--- src/rtl/vga_scan_timing_pkg.sv ---
// Shared types and 640x480@60 timing defaults for the VGA scan generator.
package vga_scan_timing_pkg;

  typedef struct packed {
    logic de;
    logic hs_n;
    logic vs_n;
  } vga_timing_t;

  typedef struct packed {
    logic [3:0] r;
    logic [3:0] g;
    logic [3:0] b;
  } color_t;

  localparam int unsigned DEF_CLK_DIV  = 4;
  localparam int unsigned DEF_H_ACTIVE = 640;
  localparam int unsigned DEF_H_FP     = 16;
  localparam int unsigned DEF_H_SYNC   = 96;
  localparam int unsigned DEF_H_BP     = 48;
  localparam int unsigned DEF_V_ACTIVE = 480;
  localparam int unsigned DEF_V_FP     = 10;
  localparam int unsigned DEF_V_SYNC   = 2;
  localparam int unsigned DEF_V_BP     = 33;

  localparam vga_timing_t TIMING_IDLE = '{de: 1'b0, hs_n: 1'b1, vs_n: 1'b1};

  function automatic color_t bar_color(input logic [2:0] idx);
    color_t c;
    case (idx)
      3'd0:    c = '{r: 4'hF, g: 4'hF, b: 4'hF};
      3'd1:    c = '{r: 4'hF, g: 4'hF, b: 4'h0};
      3'd2:    c = '{r: 4'h0, g: 4'hF, b: 4'hF};
      3'd3:    c = '{r: 4'h0, g: 4'hF, b: 4'h0};
      3'd4:    c = '{r: 4'hF, g: 4'h0, b: 4'hF};
      3'd5:    c = '{r: 4'hF, g: 4'h0, b: 4'h0};
      3'd6:    c = '{r: 4'h0, g: 4'h0, b: 4'hF};
      default: c = '{r: 4'h0, g: 4'h0, b: 4'h0};
    endcase
    return c;
  endfunction

endpackage

--- src/rtl/vga_scan_timing_sync_delay.sv ---
// Delays raw sync/blank timing and hcnt by PIPE_DEPTH pixel ticks so they line
// up with the renderer's colour latency. PIPE_DEPTH=0 is a plain wire.
module vga_sync_delay
  import vga_scan_timing_pkg::*;
#(
  parameter int unsigned PIPE_DEPTH = 0
) (
  input  logic       clk,
  input  logic       rst,
  input  logic       en,
  input  logic [2:0] timing_in,
  input  logic [9:0] hcnt_in,
  output logic [2:0] timing_out,
  output logic [9:0] hcnt_out
);

  if (PIPE_DEPTH == 0) begin : g_wire
    logic unused_ctl;
    assign unused_ctl = ^{clk, rst, en};
    assign timing_out = timing_in;
    assign hcnt_out   = hcnt_in;
  end else begin : g_pipe
    vga_timing_t tim_q  [PIPE_DEPTH];
    logic [9:0]  hcnt_q [PIPE_DEPTH];

    always_ff @(posedge clk) begin
      if (rst) begin
        for (int i = 0; i < int'(PIPE_DEPTH); i++) begin
          tim_q[i]  <= TIMING_IDLE;
          hcnt_q[i] <= '0;
        end
      end else if (en) begin
        tim_q[0]  <= timing_in;
        hcnt_q[0] <= hcnt_in;
        for (int i = 1; i < int'(PIPE_DEPTH); i++) begin
          tim_q[i]  <= tim_q[i-1];
          hcnt_q[i] <= hcnt_q[i-1];
        end
      end
    end

    assign timing_out = tim_q[PIPE_DEPTH-1];
    assign hcnt_out   = hcnt_q[PIPE_DEPTH-1];
  end

endmodule

--- src/rtl/vga_scan_timing.sv ---
// Raster scan counters plus registered VGA output stage with delay-aligned sync.
// Optional colour-bar source: define VGA_TEST_PATTERN_EN.
module vga_scan_timing
  import vga_scan_timing_pkg::*;
#(
  parameter int unsigned CLK_DIV    = DEF_CLK_DIV,
  parameter int unsigned H_ACTIVE   = DEF_H_ACTIVE,
  parameter int unsigned H_FP       = DEF_H_FP,
  parameter int unsigned H_SYNC     = DEF_H_SYNC,
  parameter int unsigned H_BP       = DEF_H_BP,
  parameter int unsigned V_ACTIVE   = DEF_V_ACTIVE,
  parameter int unsigned V_FP       = DEF_V_FP,
  parameter int unsigned V_SYNC     = DEF_V_SYNC,
  parameter int unsigned V_BP       = DEF_V_BP,
  parameter int unsigned PIPE_DEPTH = 0
) (
  input  logic       clk,
  input  logic       rst,
  output logic [9:0] px,
  output logic [9:0] py,
  output logic       frame,
  output logic       pix_tick,
  input  logic [3:0] r_in,
  input  logic [3:0] g_in,
  input  logic [3:0] b_in,
  input  logic       test_mode,
  output logic [3:0] vga_r,
  output logic [3:0] vga_g,
  output logic [3:0] vga_b,
  output logic       vga_hs,
  output logic       vga_vs,
  output logic       vga_de
);

  localparam int unsigned H_TOTAL = H_ACTIVE + H_FP + H_SYNC + H_BP;
  localparam int unsigned V_TOTAL = V_ACTIVE + V_FP + V_SYNC + V_BP;
  localparam int unsigned DIV_W   = (CLK_DIV > 1) ? $clog2(CLK_DIV) : 1;

  localparam logic [DIV_W-1:0] DIV_LAST = DIV_W'(CLK_DIV - 1);
  localparam logic [9:0] H_LAST   = 10'(H_TOTAL - 1);
  localparam logic [9:0] V_LAST   = 10'(V_TOTAL - 1);
  localparam logic [9:0] H_ACT    = 10'(H_ACTIVE);
  localparam logic [9:0] V_ACT    = 10'(V_ACTIVE);
  localparam logic [9:0] V_ACT_M1 = 10'(V_ACTIVE - 1);
  localparam logic [9:0] HS_FIRST = 10'(H_ACTIVE + H_FP);
  localparam logic [9:0] HS_LAST  = 10'(H_ACTIVE + H_FP + H_SYNC - 1);
  localparam logic [9:0] VS_FIRST = 10'(V_ACTIVE + V_FP);
  localparam logic [9:0] VS_LAST  = 10'(V_ACTIVE + V_FP + V_SYNC - 1);

  logic [DIV_W-1:0] div;
  logic [9:0]       hcnt;
  logic [9:0]       vcnt;
  logic             h_wrap;
  logic             v_wrap;
  vga_timing_t      raw;
  vga_timing_t      dly;
  logic [2:0]       dly_bits;
  logic [9:0]       hcnt_d;
  color_t           src;

  assign pix_tick = (div == DIV_LAST);
  assign h_wrap   = (hcnt == H_LAST);
  assign v_wrap   = (vcnt == V_LAST);
  assign frame    = pix_tick && h_wrap && (vcnt == V_ACT_M1);
  assign px       = hcnt;
  assign py       = vcnt;

  always_ff @(posedge clk) begin
    if (rst || pix_tick) begin
      div <= '0;
    end else begin
      div <= div + 1'b1;
    end
  end

  always_ff @(posedge clk) begin
    if (rst) begin
      hcnt <= '0;
      vcnt <= '0;
    end else if (pix_tick) begin
      if (h_wrap) begin
        hcnt <= '0;
        vcnt <= v_wrap ? 10'd0 : vcnt + 10'd1;
      end else begin
        hcnt <= hcnt + 10'd1;
      end
    end
  end

  always_comb begin
    raw      = TIMING_IDLE;
    raw.de   = (hcnt < H_ACT) && (vcnt < V_ACT);
    raw.hs_n = !((hcnt >= HS_FIRST) && (hcnt <= HS_LAST));
    raw.vs_n = !((vcnt >= VS_FIRST) && (vcnt <= VS_LAST));
  end

  vga_sync_delay #(
    .PIPE_DEPTH (PIPE_DEPTH)
  ) u_sync_delay (
    .clk        (clk),
    .rst        (rst),
    .en         (pix_tick),
    .timing_in  (raw),
    .hcnt_in    (hcnt),
    .timing_out (dly_bits),
    .hcnt_out   (hcnt_d)
  );

  assign dly = dly_bits;

`ifdef VGA_TEST_PATTERN_EN
  localparam logic [9:0] BAR_W = 10'(H_ACTIVE / 8);

  // Bar index only matters while the delayed pixel is active (hcnt_d < H_ACTIVE).
  always_comb begin
    src = '{r: r_in, g: g_in, b: b_in};
    if (test_mode) begin
      src = bar_color(3'(hcnt_d / BAR_W));
    end
  end
`else
  logic unused_inputs;
  assign unused_inputs = ^{test_mode, hcnt_d};

  always_comb begin
    src = '{r: r_in, g: g_in, b: b_in};
  end
`endif

  always_ff @(posedge clk) begin
    if (rst) begin
      vga_r  <= '0;
      vga_g  <= '0;
      vga_b  <= '0;
      vga_hs <= 1'b1;
      vga_vs <= 1'b1;
      vga_de <= 1'b0;
    end else if (pix_tick) begin
      vga_hs <= dly.hs_n;
      vga_vs <= dly.vs_n;
      vga_de <= dly.de;
      if (dly.de) begin
        vga_r <= src.r;
        vga_g <= src.g;
        vga_b <= src.b;
      end else begin
        vga_r <= '0;
        vga_g <= '0;
        vga_b <= '0;
      end
    end
  end

endmodule

--- config.mk ---
export PLATFORM = asap7
export DESIGN_NAME = vga_scan_timing
export DESIGN_NICKNAME = d
export VERILOG_FILES = /design/src/rtl/vga_scan_timing_pkg.sv /design/src/rtl/vga_scan_timing_sync_delay.sv /design/src/rtl/vga_scan_timing.sv
export SDC_FILE = /design/constraint.sdc
export NUM_CORES = 1
export LEC_CHECK = 0
export BUFFER_PORTS_ARGS = -buffer_cell BUFx2_ASAP7_75t_R
export CORE_MARGIN = 2
export CORE_UTILIZATION = 54
export CORNER = TC
export CTS_BUF_LIST = BUFx16f_ASAP7_75t_R
export CTS_CLUSTER_SIZE = 8
export DETAILED_ROUTE_END_ITERATION = 10
export GPL_TIMING_DRIVEN = 0
export PLACE_DENSITY = 0.83
export SYNTH_ARGS = -nofsm -noshare
export SYNTH_HDL_FRONTEND = slang
export SYNTH_SLANG_ARGS = --single-unit
--- constraint.sdc ---
# times in ps, capacitances in fF
create_clock -name clk -period 460 [get_ports clk]
set_input_delay 46 -clock clk [delete_from_list [all_inputs] [get_ports clk]]
set_output_delay 46 -clock clk [all_outputs]
set_load 5 [all_outputs]
--- asap7_excerpts/config.mk ---
# From asap7/config.mk (excerpt)
# The design's config.mk overrides what is set with ?=.
export DONT_USE_CELLS          = *x1p*_ASAP7* *xp*_ASAP7*
export DONT_USE_CELLS          += SDF* ICG*
export IO_PLACER_H             ?= M4
export IO_PLACER_V             ?= M5
export MIN_ROUTING_LAYER       ?= M2
export MIN_CLK_ROUTING_LAYER   ?= M4
export MAX_ROUTING_LAYER       ?= M7
--- asap7_excerpts/tech.lef ---
# From asap7/lef/asap7_tech_1x_201209.lef (excerpt)
LAYER M2
  TYPE ROUTING ;
  DIRECTION HORIZONTAL ;
  WIDTH 0.018 ;
  PITCH 0.045 0.036 ;
END M2
LAYER M3
  TYPE ROUTING ;
  DIRECTION VERTICAL ;
  PITCH 0.036 ;
  WIDTH 0.018 ;
END M3
LAYER M4
  TYPE ROUTING ;
  DIRECTION HORIZONTAL ;
  PITCH 0.048 ;
  WIDTH 0.024 ;
END M4
LAYER M5
  TYPE ROUTING ;
  DIRECTION VERTICAL ;
  PITCH 0.048 ;
  WIDTH 0.024 ;
END M5
LAYER M6
  TYPE ROUTING ;
  DIRECTION HORIZONTAL ;
  PITCH 0.064 ;
  WIDTH 0.032 ;
END M6
LAYER M7
  TYPE ROUTING ;
  DIRECTION VERTICAL ;
  PITCH 0.064 ;
  WIDTH 0.032 ;
  TYPE ROUTING ;
  DIRECTION VERTICAL ;
END M7
# From asap7/lef/asap7sc7p5t_28_R_1x_220121a.lef (excerpt)
SITE asap7sc7p5t
  CLASS CORE ;
  SIZE 0.054 BY 0.270 ;
END asap7sc7p5t
--- asap7_excerpts/setRC.tcl ---
# From asap7/setRC.tcl (excerpt)
# Resistance in kohm and capacitance in fF, per um of wire. Final timing uses extracted values instead.
set_layer_rc -layer M2 -resistance 4.62311E-02 -capacitance 1.84542E-01
set_layer_rc -layer M3 -resistance 3.63251E-02 -capacitance 1.53955E-01
set_layer_rc -layer M4 -resistance 2.03083E-02 -capacitance 1.89434E-01
set_layer_rc -layer M5 -resistance 1.93005E-02 -capacitance 1.71593E-01
set_layer_rc -layer M6 -resistance 1.18619E-02 -capacitance 1.76146E-01
set_layer_rc -layer M7 -resistance 1.25311E-02 -capacitance 1.47030E-01
set_wire_rc -signal -resistance 3.23151E-02 -capacitance 1.73323E-01
set_wire_rc -clock -resistance 5.13971E-02 -capacitance 1.44549E-01
--- asap7_excerpts/cells.lib ---
/* Excerpt of the cell library that the flow read, with its values unchanged. Cells: for some kinds
   of gate, the type with the most instances after synthesis of the first run. It also covers part
   of the worst setup path after synthesis of the first run. Delay tables are given for some arcs of
   that path, cut to the rows and columns near its slews and loads. Units and nominal conditions,
   the same in each file, are given once. Everything else is left out. */
/* asap7/lib/NLDM/asap7sc7p5t_INVBUF_RVT_TT_nldm_220122.lib.gz */
library (asap7sc7p5t_INVBUF_RVT_TT_nldm_211120) {
  delay_model : table_lookup;
  capacitive_load_unit (1,ff);
  leakage_power_unit : "1pW";
  time_unit : "1ps";
  voltage_unit : "1V";
  nom_temperature : 25;
  nom_voltage : 0.7;
  operating_conditions (PVT_0P7V_25C) {
    process : 1;
    temperature : 25;
    voltage : 0.7;
  }
  lu_table_template (delay_template_7x7_x1) {
    variable_1 : input_net_transition;
    variable_2 : total_output_net_capacitance;
  }
  cell (BUFx2_ASAP7_75t_R) {
    area : 0.0729;
    pin (Y) {
      direction : output;
      function : "A";
      timing () {
        related_pin : "A";
        timing_sense : positive_unate;
        timing_type : combinational;
        cell_fall (delay_template_7x7_x1) {
          index_1 ("10, 20");
          index_2 ("2.88, 5.76");
          values ( \
            "23.2247, 28.4881", \
            "26.8191, 32.0155" \
          );
        }
      }
    }
    pin (A) {
      direction : input;
      capacitance : 0.534279;
    }
  }
  cell (INVx1_ASAP7_75t_R) {
    area : 0.04374;
    leakage_power () {
      value : 51.1588;
    }
    pin (Y) {
      direction : output;
      function : "!A";
      timing () {
        related_pin : "A";
        timing_sense : negative_unate;
        timing_type : combinational;
        cell_fall (delay_template_7x7_x1) {
          index_1 ("20, 40, 80");
          index_2 ("5.76, 11.52, 23.04");
          values ( \
            "27.697, 46.399, 83.5346", \
            "35.049, 53.655, 90.7296", \
            "47.1425, 68.0362, 105.158" \
          );
        }
      }
    }
    pin (A) {
      direction : input;
      capacitance : 0.619928;
    }
  }
  cell (INVx2_ASAP7_75t_R) {
    area : 0.05832;
    pin (Y) {
      direction : output;
      function : "!A";
      timing () {
        related_pin : "A";
        timing_sense : negative_unate;
        timing_type : combinational;
        cell_rise (delay_template_7x7_x1) {
          index_1 ("20, 40, 80");
          index_2 ("2.88, 5.76, 11.52");
          values ( \
            "14.8192, 20.7805, 32.1129", \
            "20.0835, 27.8112, 39.6002", \
            "27.2426, 38.1003, 53.869" \
          );
        }
      }
    }
    pin (A) {
      direction : input;
      capacitance : 1.19281;
    }
  }
}
/* asap7/lib/NLDM/asap7sc7p5t_SEQ_RVT_TT_nldm_220123.lib */
library (asap7sc7p5t_SEQ_RVT_TT_nldm_220123) {
  lu_table_template (delay_template_7x7) {
    variable_1 : input_net_transition;
    variable_2 : total_output_net_capacitance;
  }
  cell (DFFHQNx1_ASAP7_75t_R) {
    area : 0.2916;
    leakage_power () {
      value : 229.737;
    }
    pin (QN) {
      direction : output;
      function : "IQN";
      timing () {
        related_pin : "CLK";
        timing_sense : non_unate;
        timing_type : rising_edge;
        cell_rise (delay_template_7x7) {
          index_1 ("5, 10, 20");
          index_2 ("2.88, 5.76");
          values ( \
            "59.6949, 73.0025", \
            "61.4278, 74.7336", \
            "64.6866, 77.9935" \
          );
        }
      }
    }
    pin (CLK) {
      direction : input;
      capacitance : 0.474736;
    }
    pin (D) {
      direction : input;
      capacitance : 0.558822;
    }
    ff (IQN,IQNN) {
      clocked_on : "CLK";
      next_state : "!D";
    }
  }
}
/* asap7/lib/NLDM/asap7sc7p5t_SIMPLE_RVT_TT_nldm_211120.lib.gz */
library (asap7sc7p5t_SIMPLE_RVT_TT_nldm_211120) {
  lu_table_template (delay_template_7x7_x1) {
    variable_1 : input_net_transition;
    variable_2 : total_output_net_capacitance;
  }
  cell (AND2x2_ASAP7_75t_R) {
    area : 0.08748;
    leakage_power () {
      value : 149.786;
    }
    pin (Y) {
      direction : output;
      function : "(A * B)";
    }
    pin (A) {
      direction : input;
      capacitance : 0.483326;
    }
    pin (B) {
      direction : input;
      capacitance : 0.526322;
    }
  }
  cell (OR4x1_ASAP7_75t_R) {
    area : 0.10206;
    pin (Y) {
      direction : output;
      function : "(A) + (B) + (C) + (D)";
      timing () {
        related_pin : "B";
        timing_sense : positive_unate;
        timing_type : combinational;
        cell_fall (delay_template_7x7_x1) {
          index_1 ("10, 20, 40, 80, 160");
          index_2 ("0.72, 1.44, 2.88, 5.76, 11.52");
          values ( \
            "35.3552, 39.434, 46.0291, 57.0658, 76.7878", \
            "37.5363, 41.6042, 48.1986, 59.2439, 78.9521", \
            "42.1769, 46.2311, 52.866, 63.899, 83.5631", \
            "49.3899, 53.6617, 60.4896, 71.8317, 91.7006", \
            "60.6361, 65.0833, 72.185, 83.6649, 103.801" \
          );
        }
      }
    }
    pin (A) {
      direction : input;
      capacitance : 0.596175;
    }
    pin (B) {
      direction : input;
      capacitance : 0.551855;
    }
    pin (C) {
      direction : input;
      capacitance : 0.547777;
    }
    pin (D) {
      direction : input;
      capacitance : 0.567232;
    }
  }
  cell (OR5x1_ASAP7_75t_R) {
    area : 0.11664;
    pin (Y) {
      direction : output;
      function : "(A) + (B) + (C) + (D) + (E)";
      timing () {
        related_pin : "D";
        timing_sense : positive_unate;
        timing_type : combinational;
        cell_fall (delay_template_7x7_x1) {
          index_1 ("10, 20, 40, 80");
          index_2 ("0.72, 1.44");
          values ( \
            "45.8259, 50.3696", \
            "47.8468, 52.3726", \
            "51.3961, 55.9351", \
            "56.8545, 61.5112" \
          );
        }
      }
    }
    pin (A) {
      direction : input;
      capacitance : 0.516661;
    }
    pin (B) {
      direction : input;
      capacitance : 0.469667;
    }
    pin (C) {
      direction : input;
      capacitance : 0.468006;
    }
    pin (D) {
      direction : input;
      capacitance : 0.468636;
    }
    pin (E) {
      direction : input;
      capacitance : 0.505944;
    }
  }
}
==> The excerpt's cells in the synthesized netlist of the first run <==
{ "synth_cell_usage": {"columns": ["lib_cell", "count", "area_um2"], "rows": [
  ["DFFHQNx1", 37, 10.789],
  ["INVx1", 36, 1.575],
  ["AND2x2", 13, 1.137],
  ["OR4x1", 9, 0.919],
  ["BUFx2", 7, 0.510],
  ["OR5x1", 5, 0.583],
  ["INVx2", 2, 0.117],
  ["other types (15)", 75, 7.873],
  ["total", 184, 23.503]
]} }

==> Worst setup path after synthesis of the first run, arc by arc <==
Ideal clock, no wire load.
{ "synth_path_start": {"path_kind": "register to output", "launch_clk_at_ps": 0.0} }
{ "synth_arcs": {"columns": ["lib_cell", "pins", "edge_in_out", "in_slew_ps", "fanout", "load_cap_fF", "arc_delay_ps"], "rows": [
  ["DFFHQNx1", "CLK->QN", "rise->rise", 0.0, 5, 3.28, 59.8],
  ["INVx1", "A->Y", "rise->fall", 40.5, 3, 6.52, 37.7],
  ["OR4x1", "B->Y", "fall->fall", 49.5, 1, 0.53, 42.8],
  ["BUFx2", "A->Y", "fall->fall", 13.3, 9, 5.26, 28.7],
  ["OR4x1", "B->Y", "fall->fall", 22.0, 5, 4.21, 53.8],
  ["OR5x1", "D->Y", "fall->fall", 37.3, 1, 1.19, 53.9],
  ["INVx2", "A->Y", "fall->rise", 20.1, 1, 5.00, 19.2]
]} }
{ "synth_capture": {"arrival_time_ps": 295.9, "required_time_ps": 414.0, "setup_slack_ps": 118.1} }

==> results.json, run 1 <==
{
  "layout.cells.non_filler": 287,
  "slew_viol_final": 0,
  "fin_crit_sh": 0.9011,
  "dieHeight_um": 10.60,
  "grtUsageTotal": 0.05470,
  "viasPerCell": 6.282,
  "first_pass_iters": 4,
  "drv_cap": 0,
  "cts_setup_buffers": 0,
  "finClkSkew_ps": 2.330,
  "synth_xor_xnor_area_share": 0.06141,
  "wl_m3_um": 210,
  "ys_warn_count": 1,
  "cts_root_buf": "BUFx16f",
  "fillers": 212,
  "crit_family": "simple AND/OR/NAND/NOR gates",
  "end_kind": "output port",
  "gr-total-overflow": 0,
  "final-seq-area_sq_um": 10.79,
  "cts.sinks": 37,
  "hold_viol_final": 0,
  "cp_max_fo": 5,
  "grt_max_degree": 11,
  "power.leakage_uw": 0.03065,
  "arrival_ps": 368,
  "place_congestion": 0.5316,
  "power_density_nw_per_um2": 7533,
  "dp.cells": 280,
  "ant_nets": 0,
  "rows": 23,
  "clk_pin_slew_ps": 10,
  "die-width_um": 10.60,
  "hold_class": "input pin to flop",
  "dr_wl_m4_um": 57,
  "synth_cells": 184,
  "yosys.area_share.simple": 0.2587,
  "drt-wirelength-per-cell_um": 1.742,
  "synth_area_per_cell_sq_um": 0.1277,
  "critPathRequiredTime_ps": 414,
  "fin_nets": 256,
  "cts_tree": "done",
  "drc": 0,
  "wl_um": 500,
  "final_area_sq_um": 30.20,
  "max_stage_delay_ps": 67,
  "final_common_cell": "BUFx2",
  "path_class": "flop to output port",
  "crit_path_top_delay_cell": "OR5x1",
  "tns_ps": 0,
  "syn_to_final_growth_pct": 28.47,
  "vias": 1803,
  "start_kind": "flop",
  "final_cell_mix": "BUFx2 (57), INVx1 (37), DFFHQNx1 (37)",
  "crit_chain": "OR5x1, OR3x1, OR4x1, OR5x1, INVx2, BUFx2",
  "port_buffers": 50,
  "diodes": 0,
  "clk_latency_ps": 40,
  "rsz0062_at_grt": "no",
  "grt_pass1_wl_um": 793,
  "drive_above_1_share": 0.3983,
  "peakVddDrop_v": 0.003234,
  "synth_comb_area_leader": "simple AND/OR/NAND/NOR gates",
  "synth_compound_area_frac": 0.1197,
  "start_util": 0.5792,
  "setup_viol": 0,
  "outcome": "complete, no violations",
  "dieArea_sq_um": 112.3,
  "dp_hpwl_um": 390.8,
  "grt_pass1_vias": 1608,
  "synth_fa_ha_area_frac": 0,
  "clock_tree.htree_level_count": 2,
  "fmax_mhz": 2413,
  "synthesis.nets": 199,
  "multi_input_area_sq_um": 10.34,
  "cpMostUsedCell": "OR5x1",
  "worstPathBufferInverterCount": 2,
  "drtIter0Drc": 67,
  "hold_buffers": 0,
  "netlist-cell-type-count": 22,
  "post-route-min-period_ps": 414.5,
  "cts-resized-gates": 0,
  "synth.cell_area_sq_um": 23.50,
  "coreArea_sq_um": 40.58,
  "worst_slew_pin_slew_ps": 61.15,
  "cts_max_path_buffers": 2,
  "dpl_cell_area_sq_um": 28.49,
  "io_pins": 52,
  "m2Wirelength_um": 211,
  "yosysSeqAreaShare": 0.4591,
  "cts_buffers": 5,
  "slew_headroom": 0.8089,
  "ys_ff_latch": 37
}
## cell type report
class	instances	share of cell area
Sequential cell	37	0.3573
Inverter	38	0.05601
Clock inverter	2	0.003380
Timing Repair Buffer	50	0.1207
Multi-Input combinational cell	100	0.3423
Buffer	9	0.02269
Clock buffer	5	0.05311
Tap cell	46	0.04442
## Yosys cell counts
master | instances | area (sq um)
XNOR2x2 | 8 | 1.283
AND5x1 | 1 | 0.1166
AND2x2 | 13 | 1.137
AO21x1 | 7 | 0.6124
AND3x1 | 8 | 0.6998
OR4x1 | 9 | 0.9185
BUFx3 | 2 | 0.1750
AND4x1 | 6 | 0.6124
OA21x2 | 1 | 0.1021
AOI21x1 | 1 | 0.1166
XOR2x2 | 1 | 0.1604
AO32x1 | 12 | 1.400
OR2x2 | 6 | 0.5249
NOR2x1 | 2 | 0.1750
NAND2x1 | 7 | 0.6124
DFFHQNx1 | 37 | 10.79
OAI21x1 | 5 | 0.5832
OR3x1 | 8 | 0.6998
OR5x1 | 5 | 0.5832
INVx1 | 36 | 1.575
BUFx2 | 7 | 0.5103
INVx2 | 2 | 0.1166
## metal layers
metal	part of all wire	vias to the layer above	GRT usage
M7	0	-	0
M6	0	0	0
M5	0.042	0	0.01814
M4	0.11	23	0.03169
M3	0.42	108	0.09644
M2	0.42	941	0.1227
M1	-	731	-
## final timing paths
| check | start | cells after the start | slack [ps] | end |
|---|---|---|---|---|
| hold reg to reg | vga_de | 2 | 66 | vga_de |
| setup / recovery | div[0] | 6 | 46 | frame |
| hold / removal | g_in[2] | 2 | 28 | vga_g[2] |
| setup reg to reg | div[0] | 6 | 150 | py[2] |
## registers in the layout (all words and copies together) (netlist names)
register,cells
px,10
py,10
vga_b,4
vga_g,4
vga_r,4
div,2
vga_de,1
vga_hs,1
vga_vs,1
## logic make-up (layout without fill, tap and decap cells)
kind of cell              Yosys count  after routing
and+or+nand+nor                    65             65
AOI/OAI and AO/OA                  26             26
DFF                                37             37
xor gates and xnor gates            9              9
buffers and inverters              47            104
## report_power, final
| part | switching (uW) | internal (uW) |
|---|---|---|
| Sequential | 1.02 | 99.4 |
| Clock | 37.5 | 75.8 |
| Combinational | 7.56 | 6.14 |
## through the flow
stage                     utilization  hold WS [ps]  setup WS (ps)  power [uW]
after floorplan                     -         51.73          118.1       111.6
after global placement         0.7021         65.12          92.23       116.2
after detailed placement       0.7021         65.39          91.50       116.3
after CTS                      0.7442         27.89          45.99       227.8
after global routing           0.7442         27.82          39.88       231.8
final                          0.7442         28.35          45.51       227.5
(Power assumes the default switching activity.)
==> run 2: changes to the inputs <==
--- a/config.mk
+++ b/config.mk
@@ -5,6 +5,7 @@
 export SDC_FILE = /design/constraint.sdc
 export NUM_CORES = 1
 export LEC_CHECK = 0
+export ABC_AREA = 1
 export BUFFER_PORTS_ARGS = -buffer_cell BUFx2_ASAP7_75t_R
 export CORE_MARGIN = 2
 export CORE_UTILIZATION = 54
@@ -13,7 +14,7 @@
 export CTS_CLUSTER_SIZE = 8
 export DETAILED_ROUTE_END_ITERATION = 10
 export GPL_TIMING_DRIVEN = 0
-export PLACE_DENSITY = 0.83
+export PLACE_DENSITY = 0.81
 export SYNTH_ARGS = -nofsm -noshare
 export SYNTH_HDL_FRONTEND = slang
 export SYNTH_SLANG_ARGS = --single-unit
==> run 2 against run 1 <==
Via count up 11%; non-clock buffer count down 4; clock skew grew 0.20 ps; maximum frequency grew 33%; largest power group unchanged; sequential cell count unchanged; highest routed layer unchanged; final cell count grew 21%.
==> results.json, run 2 <==
{
  "outcome": "complete, no violations",
  "synth_fa_ha_area_frac": 0,
  "netlist-cell-type-count": 32,
  "grt_max_degree": 13,
  "r2r_cells": 5,
  "start_util": 0.5697,
  "grtUsageTotal": 0.05516,
  "m4_usage": 0.03061,
  "power.leakage_uw": 0.03562,
  "coreArea_sq_um": 50.80,
  "fin_crit_sh": 0.6780,
  "path_class": "flop to output port",
  "gr-total-overflow": 0,
  "clk_latency_ps": 41,
  "synthFlopType": "DFFHQNx1",
  "critPathRequiredTime_ps": 414,
  "crit_path_top_delay_cell": "DFFHQNx1",
  "dp_slack_ps": 192.6,
  "holdPathEnd": "vga_g[1]",
  "grt_pass1_vias": 1874,
  "yosys.area_share.simple": 0.3290,
  "synthArstFlopShare": 0,
  "hold_class": "input pin to flop",
  "die-width_um": 11.32,
  "pwr-share-clk": 0.531,
  "final_common_cell": "INVx1",
  "rows": 26,
  "use_m2": 0.1128,
  "drc": 0,
  "layout.cells.non_filler": 347,
  "reg2reg_slack_ps": 211,
  "arrival_ps": 266,
  "dieHeight_um": 11.32,
  "post-route-min-period_ps": 311.9,
  "multi_input_area_sq_um": 14.84,
  "hold_buffers": 0,
  "swShare": 0.2175,
  "syn_to_final_growth_pct": 24.69,
  "diodes": 0,
  "dieArea_sq_um": 128.1,
  "cts_setup_buffers": 0,
  "drv_cap": 0,
  "slew_viol_final": 0,
  "synth_common_cells": "INVx1 (51), DFFHQNx1 (37), NAND2x1 (27)",
  "hp-start": "g_in[1]",
  "ys_top_cells_by_area": "DFFHQNx1 (37%), NAND2x1 (8.2%), INVx1 (7.7%)",
  "final_cell_mix": "INVx1 (51), BUFx2 (50), DFFHQNx1 (37)",
  "max_stage_delay_ps": 64,
  "dp_hpwl_um": 435.5,
  "reg2reg_from": "py[6]",
  "first_pass_iters": 4,
  "ys_warn_count": 1,
  "setup_ws_ps": 148.1,
  "synth_comb_area_leader": "simple AND/OR/NAND/NOR gates",
  "synth.cell_area_sq_um": 28.94,
  "synth_compound_area_frac": 0.1612,
  "peakVddDrop_v": 0.002321,
  "yosysTopAreaCell": "DFFHQNx1",
  "synth_top_area_frac": 0.3728,
  "grt_pass1_wl_um": 886,
  "fmax_mhz": 3206,
  "vias": 1999,
  "viasPerCell": 5.761,
  "r2r-end": "vga_g[0]",
  "cts_buffers": 5,
  "fillers": 275,
  "clock_tree.htree_level_count": 2,
  "synthesis.nets": 253,
  "ant_nets": 0,
  "crit_family": "simple AND/OR/NAND/NOR gates",
  "final-seq-area_sq_um": 10.79,
  "setup_viol": 0,
  "clk_pin_slew_ps": 11,
  "synth_cells": 238,
  "p_sw_uw": 54.68,
  "grt_use_m3": 0.1016,
  "yosysSeqAreaShare": 0.3728,
  "cts_tree": "done",
  "cp_max_fo": 6,
  "dp.cells": 339,
  "hold_viol_final": 0,
  "finClkSkew_ps": 2.533,
  "fin_nets": 309,
  "combPwrFrac": 0.069,
  "rsz0062_at_grt": "no",
  "power_density_nw_per_um2": 6967,
  "tns_ps": 0,
  "port_buffers": 49,
  "cts_max_path_buffers": 2,
  "top_usage_layer": "M2",
  "place_congestion": 0.5595,
  "worstPathBufferInverterCount": 1,
  "start_kind": "flop",
  "cts_root_buf": "BUFx16f",
  "seq_power_share": 0.400,
  "drtIter0Drc": 47,
  "crit_chain": "NOR2x2, NAND3x2, NOR3x1, AND4x1, BUFx2",
  "drt-wirelength-per-cell_um": 1.576,
  "drive_above_1_share": 0.3288,
  "cts.sinks": 37,
  "ys_ff_latch": 37,
  "io_pins": 52,
  "wl_um": 547,
  "synth_xor_xnor_area_share": 0.02267,
  "yosysMostFrequentCell": "INVx1",
  "min_path_cells": 3,
  "worst_slew_pin_slew_ps": 73.52,
  "slew_headroom": 0.7702,
  "end_kind": "output port",
  "p_int_uw": 196.7,
  "cts-resized-gates": 0,
  "synth_area_per_cell_sq_um": 0.1216
}
[run 2: cell families (layout without fill, tap and decap cells)]
logic type / after synthesis / count (layout)
DFF: 37 / 37
AOI/OAI and AO/OA: 41 / 41
and+or+nand+nor: 94 / 94
xor gates and xnor gates: 4 / 4
buffers and inverters: 62 / 119
[run 2: tightest hold or removal path, delay by kind of cell]
family	cells	cell delay, ps
buffers and inverters	2	23
AOI/OAI and AO/OA	1	8
[run 2: how the worst max path moves through the flow]
| stage | start | to | cells after the start | slack (ps) |
|---|---|---|---|---|
| final | px[0] | frame | 5 | 148 |
| after global routing | px[0] | frame | 5 | 137 |
| after CTS | px[0] | frame | 5 | 147 |
| after detailed placement | px[0] | frame | 5 | 193 |
| after global placement | px[0] | frame | 5 | 193 |
| after floorplan | div[0] | frame | 4 | 218 |
[run 2: cell type report]
cell class	count	share of cell area
clock inverter	2	0.003636
multi-input combinational	139	0.4113
sequential	37	0.2990
inverter	56	0.07030
tap	52	0.04202
clock buffer	6	0.05333
timing repair buffer	49	0.09899
buffer	6	0.02141
[run 2: per-stage QoR]
stage / util / hold WS [ps] / area (sq um) / power, uW
5_1_grt: 0.7104 / 23.50 / 36.09 / 257.0
4_1_cts: 0.7104 / 24.60 / 36.09 / 252.3
3_5_place_dp: 0.6699 / 53.34 / 34.03 / 120.3
2_1_floorplan: - / 50.51 / 28.94 / 115.6
3_3_place_gp: 0.6699 / 51.97 / 34.03 / 120.2
6_report: 0.7104 / 25.09 / 36.09 / 251.4
[run 2: power by group through the flow]
stage	registers, uW	clock network [uW]	logic, uW
final	101	133	17.3
after global routing	101	138	18.2
after CTS	101	134	17.5
after detailed placement	103	0	17.5
after global placement	103	0	17.3
after floorplan	103	0	12.8
[run 2: layer usage]
layer  share of wire  vias to the layer above  wire, um
M1                 -                      841         -
M6                 0                        0         0
M4             0.097                       38        53
M5             0.071                        0        39
M7                 0                        -         0
M2              0.38                     1012       206
M3              0.45                      108       248
==> run 3: changes to the inputs <==
--- a/config.mk
+++ b/config.mk
@@ -8,13 +8,13 @@
 export ABC_AREA = 1
 export BUFFER_PORTS_ARGS = -buffer_cell BUFx2_ASAP7_75t_R
 export CORE_MARGIN = 2
-export CORE_UTILIZATION = 54
+export CORE_UTILIZATION = 49
 export CORNER = TC
 export CTS_BUF_LIST = BUFx16f_ASAP7_75t_R
 export CTS_CLUSTER_SIZE = 8
 export DETAILED_ROUTE_END_ITERATION = 10
 export GPL_TIMING_DRIVEN = 0
-export PLACE_DENSITY = 0.81
+export PLACE_DENSITY = 0.77
 export SYNTH_ARGS = -nofsm -noshare
 export SYNTH_HDL_FRONTEND = slang
 export SYNTH_SLANG_ARGS = --single-unit
==> constraint.sdc (replaced) <==
# times in ps, capacitances in fF
create_clock -name clk -period 250 [get_ports clk]
set_input_delay 25 -clock clk [delete_from_list [all_inputs] [get_ports clk]]
set_output_delay 25 -clock clk [all_outputs]
set_load 5 [all_outputs]
==> run 3 against run 2 <==
Die area increased by 6.6%; first-iteration DRC count decreased by 28%; worst setup slack got worse by 140 ps; clock power increased by 60%; routed wire length increased by 9.1%; sequential share of layout area decreased by 1.5 points; design area increased by 5.4%; power increased by 73%; combinational power increased by 110%; global-route usage about the same; sequential power increased by 83%; critical path type is now flop to flop.
==> results.json, run 3 (synthesis results as in run 2) <==
{
  "outcome": "complete, no violations",
  "hold_class": "input pin to flop",
  "start_util": 0.5214,
  "r2r-end": "vga_b[1]",
  "fin_total_pwr_uw": 434.3,
  "rsz0062_at_grt": "no",
  "io_pins": 52,
  "fmax_mhz": 4128,
  "critPathRequiredTime_ps": 278,
  "cts_max_path_buffers": 2,
  "cts_root_buf": "BUFx16f",
  "start_kind": "flop",
  "drt-wirelength-per-cell_um": 1.622,
  "dieHeight_um": 11.69,
  "power_density_nw_per_um2": 11420,
  "crit_chain": "NOR2x2, BUFx6f, BUFx12f, NAND2x2, OR4x2, BUFx4f, OAI21x1",
  "dp_hpwl_um": 440.8,
  "hold_viol_final": 0,
  "rows": 27,
  "setup_viol": 0,
  "finClkSkew_ps": 2.771,
  "fillers": 310,
  "peakVddDrop_v": 0.005218,
  "grtUsageTotal": 0.05469,
  "tns_ps": 0,
  "max_stage_delay_ps": 60,
  "first_pass_iters": 2,
  "grt_max_degree": 12,
  "port_buffers": 49,
  "ant_nets": 0,
  "final_common_cell": "INVx1",
  "worst_slew_pin_slew_ps": 65.38,
  "diodes": 0,
  "power.leakage_uw": 0.03921,
  "vias": 2128,
  "end_kind": "flop",
  "hold_buffers": 0,
  "coreArea_sq_um": 55.51,
  "cts_buffers": 5,
  "final_cell_mix": "INVx1 (52), BUFx2 (49), DFFHQNx1 (36)",
  "grt_pass1_vias": 2046,
  "reg2reg_from": "div[0]",
  "hp-start": "g_in[1]",
  "clock_tree.htree_level_count": 2,
  "syn_to_final_growth_pct": 31.39,
  "drc": 0,
  "place_congestion": 0.5373,
  "fin_nets": 328,
  "die-width_um": 11.69,
  "fin_crit_sh": 0.9690,
  "cts_tree": "done",
  "drive_above_1_share": 0.3822,
  "setup_ws_ps": 7.745,
  "slew_viol_final": 0,
  "drv_cap": 0,
  "gr-total-overflow": 0,
  "cp_max_fo": 10,
  "final_util": 0.6851,
  "arrival_ps": 270,
  "viasPerCell": 5.783,
  "wl_um": 597,
  "drtIter0Drc": 34,
  "grt_pass1_wl_um": 959,
  "clk_latency_ps": 40,
  "min_path_cells": 3,
  "holdPathEnd": "vga_g[1]",
  "slew_headroom": 0.7957,
  "dp_slack_ps": -2.391,
  "crit_family": "simple AND/OR/NAND/NOR gates",
  "clk_pin_slew_ps": 11,
  "cts.sinks": 37,
  "post-route-min-period_ps": 242.3,
  "path_class": "flop to flop",
  "dieArea_sq_um": 136.5,
  "reg2reg_slack_ps": 8,
  "r2r_cells": 7,
  "crit_path_top_delay_cell": "DFFHQNx1",
  "worstPathBufferInverterCount": 3
}
[run 3: metrics by stage]
| step | cells | hold slack, ps | cell area, sq um |
|---|---|---|---|
| CTS | 363 | 3.952 | 37.47 |
| floorplan | 238 | 29.63 | 28.94 |
| finish | 368 | 4.106 | 38.02 |
| detailed placement | 341 | 47.62 | 34.09 |
| global placement | 341 | 47.25 | 34.09 |
| global route | 368 | 4.603 | 38.02 |
[run 3: worst max path at each step]
| stage | to | startpoint | depth (start not counted) | slack [ps] |
|---|---|---|---|---|
| after CTS | vga_b[0] | py[6] | 5 | 1 |
| after global routing | vga_b[2] | div[0] | 7 | 0.5 |
| final | vga_b[1] | div[0] | 7 | 8 |
| after global placement | vga_r[3] | py[6] | 5 | -0.9 |
| after detailed placement | vga_g[3] | py[6] | 5 | -2 |
| after floorplan | vga_b[0] | py[9] | 5 | 15 |
[run 3: area by class of cell]
class | instances | area [sq um] | share of cell area
Timing Repair Buffer | 67 | 5.249 | 0.1380
Sequential cell | 37 | 10.80 | 0.2841
Buffer | 6 | 0.8019 | 0.02109
Tap cell | 54 | 1.575 | 0.04141
Inverter | 56 | 2.537 | 0.06672
Clock inverter | 3 | 0.1604 | 0.004218
Clock buffer | 5 | 1.604 | 0.04218
Multi-Input combinational cell | 140 | 15.29 | 0.4022
[run 3: timing repair]
item / CTS / global route
setup buffers: 14 / 3
pin swaps: 3 / 2
gates cloned: 0 / 2
setup endpoints to repair: 1 / 14
gates resized for setup: 5 / 5
[run 3: power by group]
group / internal, uW / switching [uW]
Combinational: 14.2 / 21.6
Clock: 141 / 72.9
Sequential: 183 / 2.09
[run 3: worst reg2reg max path: cells and delay by family, from the launching register on]
| family | cells | stage delay [ps] |
|---|---|---|
| and+or+nand+nor | 3 | 85 |
| AOI/OAI and AO/OA | 1 | 13 |
| buffers and inverters | 3 | 71 |
| DFF | 1 | 60 |
[run 3: routing by layer]
layer | global-route usage | part of all wire | up-vias | wire length [um]
M1 | - | - | 880 | -
M2 | 0.1106 | 0.38 | 1089 | 228
M3 | 0.1075 | 0.46 | 120 | 277
M4 | 0.02348 | 0.089 | 39 | 53
M5 | 0.02532 | 0.065 | 0 | 39
M6 | 0 | 0 | 0 | 0
M7 | 0 | 0 | - | 0
